<file path="config.mk">
export PLATFORM = ihp-sg13g2
export DESIGN_NAME = fetch_unit
export DESIGN_NICKNAME = d
export VERILOG_FILES = /design/src/rtl/fetch_unit.sv
export SDC_FILE = /design/constraint.sdc
export NUM_CORES = 1
export LEC_CHECK = 0
export BUFFER_PORTS_ARGS = -buffer_cell sg13g2_buf_2
export CAP_MARGIN = 20
export CORE_MARGIN = 25
export CORE_UTILIZATION = 25
export DETAILED_ROUTE_END_ITERATION = 10
export HOLD_SLACK_MARGIN = 0.08
export SETUP_SLACK_MARGIN = 0.02
export SYNTH_ARGS = -nofsm -noshare
export SYNTH_HDL_FRONTEND = slang
export SYNTH_SLANG_ARGS = --single-unit
export TNS_END_PERCENT = 5
</file>
<file path="constraint.sdc">
create_clock -name clk -period 6.5 [get_ports clk]
set_input_delay 1.95 -clock clk [delete_from_list [all_inputs] [get_ports clk]]
set_output_delay 1.95 -clock clk [all_outputs]
set_load 0.01 [all_outputs]
</file>
<file path="src/rtl/fetch_unit.sv">
// fetch_unit: holds the PC, addresses a combinational instruction memory and
// registers each word with its PC into a one-entry valid/ready output slot.
// Latency: pc -> out_instruction is 1 cycle; throughput is 1 word/cycle.
// Backpressure: while out_valid && !out_ready the slot and the PC hold; a
// branch redirect flushes the slot and costs one bubble.
//
// Ports:
//   clk, rst          - rising-edge clock, asynchronous active-high reset
//   fetch_enable      - gates issue of new fetches
//   branch_valid      - one-cycle redirect request, new PC in branch_target
//   imem_address      - word address to instruction memory (== pc)
//   imem_instruction  - word returned combinationally for imem_address
//   out_valid/out_ready/out_instruction/out_pc - decoder-side slot
//   perf_fetch_count, perf_stall_count - only when FETCH_PERF_EN is defined
//
// Optional build macro: FETCH_PERF_EN adds the two performance counters.

module fetch_unit #(
  parameter logic [31:0] RESET_PC = 32'h00000000,
  parameter logic [31:0] PC_STEP  = 32'd1
) (
  input  logic        clk,
  input  logic        rst,
  input  logic        fetch_enable,
  input  logic        branch_valid,
  input  logic [31:0] branch_target,
  output logic [31:0] imem_address,
  input  logic [31:0] imem_instruction,
  output logic        out_valid,
  input  logic        out_ready,
  output logic [31:0] out_instruction,
  output logic [31:0] out_pc
`ifdef FETCH_PERF_EN
  ,
  output logic [31:0] perf_fetch_count,
  output logic [31:0] perf_stall_count
`endif
);

  logic [31:0] pc;
  logic        slot_free;
  logic        do_redirect;
  logic        do_fetch;
  logic        do_drain;
  logic        is_stall;

  // The memory sees the registered PC only, so no input reaches an output
  // combinationally.
  assign imem_address = pc;

  // Per-edge action decode. The redirect outranks everything, including a
  // handshake that would otherwise complete this cycle: the flushed word is
  // dropped, not transferred.
  always_comb begin
    slot_free   = !out_valid || out_ready;
    do_redirect = branch_valid;
    do_fetch    = !branch_valid && fetch_enable && slot_free;
    do_drain    = !branch_valid && !fetch_enable && out_valid && out_ready;
    is_stall    = out_valid && !out_ready && !branch_valid;
  end

  // PC register. Addition wraps modulo 2^32 by construction.
  always_ff @(posedge clk or posedge rst) begin
    if (rst) begin
      pc <= RESET_PC;
    end else if (do_redirect) begin
      pc <= branch_target;
    end else if (do_fetch) begin
      pc <= pc + PC_STEP;
    end
  end

  // Output slot valid flag.
  always_ff @(posedge clk or posedge rst) begin
    if (rst) begin
      out_valid <= 1'b0;
    end else if (do_redirect) begin
      out_valid <= 1'b0;
    end else if (do_fetch) begin
      out_valid <= 1'b1;
    end else if (do_drain) begin
      out_valid <= 1'b0;
    end
  end

  // Output slot payload. Only a fetch overwrites it; a flush or drain leaves
  // the stale word in place behind out_valid = 0.
  always_ff @(posedge clk or posedge rst) begin
    if (rst) begin
      out_instruction <= 32'h0;
      out_pc          <= 32'h0;
    end else if (do_fetch) begin
      out_instruction <= imem_instruction;
      out_pc          <= pc;
    end
  end

`ifdef FETCH_PERF_EN
  // Event counters, free-running and wrapping.
  always_ff @(posedge clk or posedge rst) begin
    if (rst) begin
      perf_fetch_count <= 32'h0;
      perf_stall_count <= 32'h0;
    end else begin
      if (do_fetch) begin
        perf_fetch_count <= perf_fetch_count + 32'd1;
      end
      if (is_stall) begin
        perf_stall_count <= perf_stall_count + 32'd1;
      end
    end
  end
`else
  // Stall decode only feeds the counters; keep it referenced.
  logic unused_stall;
  assign unused_stall = is_stall;
`endif

endmodule

</file>
==> results, run 1 <==
- The endpoint class of the critical path is a flip-flop.
- The final layout contains 619 nets.
- By instance count, the leading cell after synthesis is dfrbpq_1.
- The wire length on Metal2 is 10.3 mm.
- The signal on the critical path passes through buf_2 > nand2b_1 > nand2_1 > nor2_1 > buf_1 > buf_1 > buf_1 > buf_1 > mux2_1.
- The number of placed cells counting well taps is 531.
- The total setup violations reported at the end of the flow is 0.
- Based on the critical path, the design can be clocked at up to 0.285 GHz.
- Sorting the synthesized cells by how often they occur yields 97 x dfrbpq_1, 65 x mux2_1, 37 x nand2_1.
- The completed layout was analyzed and its total power is 1.74 mW.
- For this run, the leading register cell type out of synthesis is dfrbpq_1.
- Cell internal power was estimated by the tool at 1.40 mW.
- The number of placement rows is 46.
- The largest incremental delay on the critical path is 270 ps.
- The routed design uses 9.80 mm of Metal3 wire.
- The number of iterations in the first detailed-routing pass is 4.
- The checks that failed: fanout limit.
- Of the synthesized area, sequential elements account for 61.2%.
- The number of vias after detailed routing is 3329.
- The max-fanout violation count came to 1.
- The number of global-route vias before repair is 3617.
- Using the TritonRoute via totals, the vias-per-cell ratio works out to 5.91.
- The clock period could shrink to 3510 ps.
- The clock passes through at most 2 buffers.
- The count of antenna diodes in the layout is 0.
- The ratio of final minimum period to clock period is 54.1%.
- The die boundary width is 226 µm.
- The floorplan step defined a die boundary enclosing 51200 µm².
- In this run the cell area measured after placement is 9380 µm².
- Clock tree synthesis found a total of 97 sinks.
- The TritonCTS clock tree is done.
- The overall routing resource usage is 5.30%.
- The clock root buffer is buf_8.
- The worst hold path belongs to the class flip-flop to flip-flop.
- The clock insertion delay at the later pin of the skew report is 310 ps.
- The core region is 30500 µm².
- The netlist uses 29 different library cells.
- After synthesis the netlist holds a flip-flop and latch count of 97.
- The clock tree skew after final layout is 8.47 ps.
- The net count of the mapped netlist is 413.
- The wire length on Metal4 is 165 µm.
- In this run, flip-flops and latches consume 55.2% of the power.
- IR analysis of the VDD net gives a maximum drop of 1.48 mV.
- The vertical extent of the die is 226 µm.
- Detailed placement ended at an HPWL of 16.7 mm.
- The number of warnings printed during yosys synthesis is 1.
- The number of ports placed on the die boundary is 166.
- The run finished, with violations left.
- The net switching power is 333 µW.
- The clock tree synthesis step divided the H-tree into 4 levels.
- The cell count after synthesis is 344.
- The number of setup buffers added after CTS is 0.
- The final-report hold violation count was 0.
- The headroom to the max-slew limit is 83.8%.
- TritonCTS created 17 clock buffers.
- Setup repair after global routing left no endpoint under its margin.
- The max capacitance violation total is 0.
- Entering global routing, the biggest net connects 17 pins.
- During placement, the flow inserted port buffers numbering 165.
- The number of antenna-violating nets in the routed design is 0.
- Combinational logic burns 11.9% of the power.
- Tap insertion was completed with 0 tapcells.
- The number of standard cells in the final layout excluding fillers is 563.
- For the final routed database, the setup TNS stands at 0 ps.
- The biggest area contributor in the post-synthesis netlist is dfrbpq_1.
- The cell with the largest stage delay on the worst path is buf_1.
- Each instance of the synthesized netlist takes up on average 22.6 µm².
- The congestion estimate from routability-driven global placement came to 0.591.
- In this run, the number of DRC markers left after iteration 0 of detailed routing was 155.
- STA puts the critical path data arrival time at 3700 ps.
- The summed instance area of the synthesized netlist is 7770 µm².
- The pin slew with the least headroom to its limit is 407 ps.
- Power spread over the standard cell area amounts to 170 nW/µm².
- The global-route congestion overflow total is 0.
- The share of Yosys cell area claimed by the top area cell type is 61.2%.
- Cells with a size suffix above 1 make up 33.2% of the layout.
- Data on the critical path is required at its endpoint by 6690 ps.
- Net switching is 19.2% of the power.
- For this run, design rule violations remaining after detail routing come to 0.
- The finished cells cover 10200 µm².
- The first global-routing pass estimated 29.3 mm of wire.
- Summed over all cells, the static leakage comes to 1340 nW.
- Counting the fill cells in the layout gives 1976.
- The area added between synthesis and finish is 31.5%.
- The quantity of gates resized following cts is 0.
- The most numerous cell type found on the critical path is buf_1.
- Ranked by total cell area, the synthesized netlist is headed by dfrbpq_1 61%, mux2_1 15%, xor2_1 4.3%, o21ai_1 3.5%, nand2_1 3.5%.
- The critical path in this run is classified as input pin to flip-flop.
- The clock network power share is 32.9%.
- The number of slew-limit violations in the final report came to 0.
- The routed design has 20.2 mm of wire.
- The number of hold buffers added after CTS was 0.
- The largest fanout on the critical path is 8.
- The clock transition at the register clock pins on the worst setup and hold paths after CTS is 30 ps.
- The initial core utilization is 25.4%.
- The initial antenna violation count is 0.
- STA classifies the critical path startpoint as an input pin.
- The average wire per cell in the routed design is 35.9 µm.
-- power by group through the flow --
stage,logic (mW),clock network (mW),registers [mW]
after detailed placement,0.212,0,0.965
final,0.207,0.571,0.958
after CTS,0.212,0.582,0.960
after global routing,0.226,0.605,0.967
after floorplan,0.0789,0,0.975
after global placement,0.208,0,0.962
-- kinds of logic (layout without fill, tap and decap cells) --
| family | after synthesis | after routing | share of synthesized area (%) |
|---|---|---|---|
| buffers and inverters | 21 | 240 | 2.36 |
| AOI/OAI and AO/OA | 32 | 32 | 3.74 |
| DFF | 97 | 97 | 61.2 |
| muxes | 66 | 66 | 15.4 |
| and+or+nand+nor | 99 | 99 | 11.8 |
| xor gates and xnor gates | 29 | 29 | 5.42 |
-- critical path: cells and delay by family --
kind                   cells  cell delay, ps
AND/OR/NAND/NOR            3             490
multiplexers               1             210
buffers and inverters      5            1070
-- worst paths after layout --
path | end | cells after the start | startpoint | slack [ps]
max in group asynchronous | imem_address[19] | 7 | rst | 3270
max reg2reg | out_instruction[6] | 8 | out_valid | 4530
min reg2reg | out_pc[19] | 1 | out_pc[19] | 320
max | out_instruction[6] | 9 | out_ready | 2990
min | out_pc[19] | 1 | out_pc[19] | 320
min in group asynchronous | out_instruction[21] | 2 | rst | 1980
-- flip-flops by register name, summed over array words and instances (netlist names) --
register and cells:
imem_address 32, out_instruction 32, out_pc 32, out_valid 1
-- placed cells by master, fill, tap and decap left out, types with 7 or more instances in the layout --
master | Yosys | final
o21ai_1 | 30 | 30
nand2_1 | 37 | 37
buf_1 | 11 | 38
mux2_1 | 65 | 65
buf_16 | 0 | 16
nand3_1 | 15 | 15
inv_1 | 5 | 20
and2_1 | 7 | 7
nand4_1 | 16 | 16
buf_2 | 1 | 165
dfrbpq_1 | 97 | 97
xor2_1 | 23 | 23
-- metrics by stage --
stage | hold WS, ps | util, % | setup WS (ps)
floorplan | 325 | - | 2670
global placement | 307 | 30.7 | 2740
detailed placement | 309 | 30.7 | 2600
CTS | 318 | 33.4 | 2930
global route | 327 | 33.4 | 2820
finish | 316 | 33.4 | 2990
-- per-layer routing --
layer	track usage [%]	part of all wire [%]	vias to the layer above
Metal1	-	-	1710
Metal2	12.3	51	1590
Metal3	9.15	48	29
Metal4	0.0683	0.82	0
Metal5	0	0	-
-- layout make-up --
class	count	area, µm²	share of cell area, %
Multi-Input combinational cell	226	2830	27.7
Sequential cell	97	4750	46.5
Clock buffer	17	749	7.34
Clock inverter	15	81.6	0.799
Inverter	5	27.2	0.266
Timing Repair Buffer	203	1770	17.4
No activity file was read; power rests on OpenSTA's default activity.
==> run 2, diff against run 1 <==
==> constraint.sdc (replaced) <==
create_clock -name clk -period 3.4 [get_ports clk]
set_input_delay 1.02 -clock clk [delete_from_list [all_inputs] [get_ports clk]]
set_output_delay 1.02 -clock clk [all_outputs]
set_load 0.01 [all_outputs]
==> run 2 against run 1 <==
The run still ends with fanout limit unresolved; flip-flop and latch count stayed put; worst setup slack worse by 1700 ps; register-to-register slack got worse by 2900 ps; wire length down 2.1%; clock skew decreased by 2.8 ps; utilization is essentially flat; clock power grew 89%; critical path type unchanged; largest cell class unchanged.
==> results, run 2 (synthesis results as in run 1) <==
- The die boundary width is 226 µm.
- In this run the remaining antenna-violating nets after routing total 0.
- After clock tree synthesis, the setup repair step added 0 buffers.
- The max-fanout violation count came to 1.
- The path class of the tightest hold or removal check is flip-flop to flip-flop.
- The DRC violation count after routing is 0.
- The initial antenna violation count is 0.
- The number of port buffers is 165.
- The critical path is of the input pin to flip-flop type.
- The signal arrival time at the worst endpoint is 2310 ps.
- For the pin with the worst max-slew slack, the measured transition is 426 ps.
- The proportion of power drawn by flip-flops and latches is 55.4%.
- The clock tree synthesis step divided the H-tree into 4 levels.
- Net switching is 18.9% of the power.
- Detailed routing inserted a total of 3237 vias.
- The HPWL after detailed placement is 16.4 mm.
- The pin count of the biggest net entering global routing is 17.
- The power density over the cells is 323 nW/µm².
- Before antenna repair, the detailed router went through 4 iterations.
- The largest fanout on the critical path is 8.
- For this run the aggregate overflow at the end of global routing stands at 0.
- The global-route wire length before repair is 29.1 mm.
- The nature of the critical path startpoint is an input pin.
- During I/O placement, the number of pins put on the boundary was 166.
- The overall routing resource usage is 5.23%.
- The cell sitting at the root of the clock tree is a buf_8.
- Setup repair after global routing left no endpoint under its margin.
- Summed over all failing endpoints, the final setup total negative slack is 0 ps.
- The final layout contains 619 nets.
- The floorplan step defined a die boundary enclosing 51200 µm².
- Setup violations remaining at the end of the flow were counted as 0.
- The worst-case vdd ir drop is 6.27 mV.
- The initialized floorplan defines 46 standard-cell rows.
- The final-report hold violation count is 0.
- The number of slew-limit violations in the final report came to 0.
- Clock-pin slew was measured on the worst setup and hold paths at 30 ps.
- The number of clock buffers added by TritonCTS is 17.
- The core region is 30500 µm².
- The TritonCTS sink count is 97.
- The maximum count of clock buffers along a single path is 2.
- The timing-limited maximum frequency is 0.471 GHz.
- Relative to the synthesized area, the layout overhead comes to 31.6%.
- The worst path in the final design needs a cycle of 2120 ps, including I/O delays and setup.
- Leaving out fill and tap cells, the most frequent cells in the layout are 167 x buf_2, 97 x dfrbpq_1, 65 x mux2_1.
- The headroom to the max-slew limit is 83.0%.
- The initial core utilization is 25.4%.
- The clock tree skew after final layout is 5.65 ps.
- The run finished, with violations left.
- The ratio of final minimum period to clock period is 62.4%.
- The clock network power share is 32.6%.
- In the routed layout, each cell is associated on average with a via count of 5.75.
- The detailed router finished its first iteration with 145 violations.
- The quantity of gates resized following cts is 0.
- The last weighted congestion value of the routability-driven placer is 0.595.
- The number of global-route vias before repair is 3559.
- The number of hold buffers added after cts is 0.
- The leakage power of the design is 1340 nW.
- The combinational share of power is 12.0%.
- Summed over all nets, the switching power comes to 625 µW.
- The worst setup path is captured at a flip-flop.
- The TritonCTS clock tree is done.
- The ratio of cells with drive above 1 in the final layout is 33.6%.
- Measured along the y axis, the die boundary spans 226 µm.
- Clock latency on the worst-skew pair, taken at its later pin, is 300 ps.
- The number of tap cells inserted is 0.
- Cell internal power was estimated by the tool at 2.68 mW.
- The library cell used most frequently in the layout, excluding fill and tap cells, is buf_2.
- The final reports fail on fanout limit.
- The repair_antennas step left the layout with diodes totalling 0.
- The max capacitance violation total is 0.
- The average wire per cell in the routed design is 35.2 µm.
- The data required time at the worst endpoint is 3580 ps.
- After detailed routing, the total wire length is 19.8 mm.
- On the final layout, the worst hold slack is 315 ps.
[run 2: final cells by class]
cell class	count	area (µm²)
fill	1958	20300
timing repair buffer	203	1780
multi-input combinational	226	2830
inverter	5	27.2
clock buffer	17	749
sequential	97	4750
clock inverter	15	81.6
[run 2: through the flow]
step	utilization (%)	power (mW)	instance area [µm²]	setup WS, ps	std cells
6_report	33.4	3.30	10200	1280	563
5_1_grt	33.4	3.44	10200	1140	563
4_1_cts	33.4	3.35	10200	1240	563
3_5_place_dp	30.7	2.25	9390	902	531
3_3_place_gp	30.7	2.24	9390	1010	531
2_1_floorplan	-	2.01	7770	501	344
[run 2: worst paths after layout]
| check | startpoint | to | slack, ps | depth (start not counted) |
|---|---|---|---|---|
| max | out_ready | out_instruction[6] | 1280 | 7 |
| min | out_pc[29] | out_pc[29] | 320 | 1 |
| max reg2reg | imem_address[4] | imem_address[20] | 1620 | 7 |
| min reg2reg | out_pc[29] | out_pc[29] | 320 | 1 |
| max in group asynchronous | rst | out_pc[14] | 1630 | 5 |
| min in group asynchronous | rst | out_instruction[26] | 1060 | 2 |
[run 2: per-layer routing]
metal / vias to the layer above / track usage, % / wire (µm)
Metal3: 23 / 9.20 / 9750
Metal5: - / 0 / 0
Metal2: 1499 / 12.0 / 9980
Metal4: 0 / 0.0171 / 82
Metal1: 1715 / - / -
[run 2: power by group through the flow]
stage | clock network (mW) | logic [mW] | registers [mW]
2_1_floorplan | 0 | 0.151 | 1.86
3_3_place_gp | 0 | 0.398 | 1.84
3_5_place_dp | 0 | 0.405 | 1.85
4_1_cts | 1.11 | 0.406 | 1.83
5_1_grt | 1.16 | 0.434 | 1.85
6_report | 1.08 | 0.395 | 1.83
[run 2: worst max-delay path, cell delays in order]
cell and delay (ps):
buf_2 60, nand2b_1 100, nand2_1 110, nor2_1 350, buf_2 230, buf_1 220
mux2_1 210
==> run 3, diff against run 2 <==
==> constraint.sdc (replaced) <==
create_clock -name clk -period 2 [get_ports clk]
set_input_delay 0.6 -clock clk [delete_from_list [all_inputs] [get_ports clk]]
set_output_delay 0.6 -clock clk [all_outputs]
set_load 0.01 [all_outputs]
==> run 3 against run 2 <==
The flow still finishes with violations (fanout limit); global-route usage shrank 0.075 points; clock skew shrank 1.9 ps; clock-buffer cell count is the same; sequential power grew 70%; clock power grew 70%; sequential share of layout area shrank 0.59 points; highest routed layer unchanged; final area grew 1.3%; combinational power grew 72%; total power grew 71%.
==> results, run 3 (synthesis results as in run 1) <==
- The worst pin sits at a relative slew slack of 83.5%.
- Counting stages on the worst path, the most repeated cell is nand3_1.
- The timing-limited maximum frequency is 0.635 GHz.
- Input and output buffers added on the ports amount to 165.
- The number of iterations in the first detailed-routing pass is 4.
- The number of tap cells inserted is 0.
- Leaving out fill and tap cells, the most frequent cell in the layout is buf_2.
- In this run the worst hold path is classified as flip-flop to flip-flop.
- The checks that failed: fanout limit.
- At the worst endpoint, the required time is 2180 ps.
- After detailed routing, the Metal3 layer carries 9.79 mm of wire.
- The ratio of final minimum period to clock period is 78.7%.
- The total setup violations reported at the end of the flow is 0.
- The wire length on Metal2 is 9.74 mm.
- VDD sags by at most 3.74 mV.
- The flow ran to the end, but the final reports show violations.
- Dividing the detail-routed via count by the number of cells gives 5.79.
- The nature of the critical path startpoint is a flip-flop.
- The number of antenna diodes in the final layout is 0.
- Overall power consumption after layout is estimated at 5.64 mW.
- Dividing the detail-routed wire length by the instance count gives 34.4 µm.
- The global-route wire length before repair is 28.8 mm.
- The final layout contains 629 nets.
- The leakage power of the design is 1330 nW.
- The die is 226 µm tall.
- Summed over all nets, wire length on Metal4 after detailed routing comes to 194 µm.
- The initial antenna violation count is 0.
- The clock passes through at most 2 buffers.
- The number of instances on the worst hold path is 1.
- The overall routing resource usage is 5.16%.
- Registers are responsible for 55.2% of the overall power.
- Post-CTS timing repair inserted 0 buffers for setup.
- The power density over the cells is 545 nW/µm².
- In the final timing run, aggregate negative setup slack is 0 ps.
- The number of placement rows is 46.
- The placeable core area is 30500 µm².
- Setup repair after global routing left no endpoint under its margin.
- CTS saw 97 sinks.
- The max-fanout violation count came to 1.
- The pin count of the biggest net entering global routing is 17.
- The DRC violation count after routing is 0.
- The clock reaches the later pin of the worst-skew pair after 300 ps.
- The overall die area is 51200 µm².
- The number of buffers inserted during clock tree synthesis is 17.
- For the worst setup path, the data arrival time is 1750 ps.
- Summing over every cut layer, the via total after detailed routing is 3319.
- The area added between synthesis and finish is 33.2%.
- Prior to clock tree synthesis, the placed netlist has a worst setup slack of 224 ps.
- The quantity of gates resized following cts is 0.
- For this design the total switching power over the nets is 1.07 mW.
- The largest fanout on the critical path is 5.
- The number of DRC violations after detailed-routing iteration 0 is 156.
- The congestion estimate from routability-driven global placement came to 0.591.
- The endpoint class of the critical path is a flip-flop.
- The final-report hold violation count is 0.
- The switching portion of total power is 19.1%.
- The worst path setup slack after routing is 426 ps.
- The number of cells on the worst reg-to-reg path is 6.
- Leaving out fill and tap cells, the most frequent cells in the layout are 172 x buf_2, 97 x dfrbpq_1, 65 x mux2_1.
- The routed design could run at a clock period as short as 1570 ps.
- The max capacitance violation total is 0.
- The global-route congestion overflow total is 0.
- Across the routed clock network, the largest skew measured is 3.79 ps.
- The TritonCTS clock tree is done.
- Detailed placement ended at an HPWL of 16.4 mm.
- The cell with the largest stage delay on the worst path is nand3_1.
- The routed design has 19.7 mm of wire.
- The kind of critical path is flip-flop to flip-flop.
- After clock tree synthesis, the clock-pin slew on the worst setup and hold paths is 30 ps.
- The number of antenna-violating nets in the routed design is 0.
- In this run the clock root is driven by a buf_8.
- The H-tree was split into 4 levels.
- Once the floorplan was initialized, standard cells occupied 25.4% of the core.
- The critical path goes through nand4_1 > buf_1 > nor4_2 > nand3_1 > or4_1 > nand3_1.
- The largest incremental delay on the critical path is 320 ps.
- The number of global-route vias before repair is 3603.
- Combinational logic is responsible for 12.1% of the overall power.
- The number of slew-limit violations in the final report is 0.
- During I/O placement, the number of pins put on the boundary was 166.
- Measured along the x axis, the die boundary spans 226 µm.
- For the pin with the worst max-slew slack, the measured transition is 415 ps.
- In this run, the clock network consumes 32.7% of the power.
- The number of hold buffers added after cts is 0.
- The ratio of cells with drive above 1 in the final layout is 34.7%.
- The internal power is 4.56 mW.
run 3: cell types whose count changed in the layout (fill, tap and decap cells not counted), sizes merged:
cell,change
buf,+10
run 3: final timing paths:
check,end,slack (ps),start
setup / recovery,imem_address[31],430,imem_address[4]
max in group asynchronous,imem_address[17],980,rst
setup reg to reg,imem_address[31],430,imem_address[4]
hold / removal,out_pc[29],310,out_pc[29]
hold reg to reg,out_pc[29],310,out_pc[29]
min in group asynchronous,out_instruction[13],570,rst
run 3: power groups by stage:
stage	clock network, mW	logic, mW	registers [mW]
floorplan	0	0.256	3.16
CTS	1.89	0.697	3.12
global placement	0	0.684	3.13
finish	1.84	0.680	3.11
global route	1.95	0.742	3.14
detailed placement	0	0.695	3.14
run 3: layout make-up:
type,count,area [µm²]
Timing Repair Buffer,213,1910
Clock buffer,17,749
Fill cell,1966,20200
Sequential cell,97,4750
Clock inverter,15,81.6
Inverter,5,29.0
Multi-Input combinational cell,226,2830
run 3: worst max-delay path, delay by kind of cell (launching register included):
kind,cells,cell delay [ps]
flip-flops,1,240
AND/OR/NAND/NOR,5,1060
buffers and inverters,1,160
run 3: metrics by stage:
stage	instances	utilization [%]	area (µm²)	hold WS [ps]
6_report	573	33.9	10300	314
5_1_grt	573	33.9	10300	325
4_1_cts	573	33.9	10300	318
3_5_place_dp	541	31.2	9520	309
3_3_place_gp	541	31.2	9520	308
2_1_floorplan	344	-	7770	325
run 3: routing by layer:
metal,share of wire [%],GRT usage [%]
Metal5,0,0
Metal3,50,9.12
Metal4,0.98,0
Metal2,49,11.8
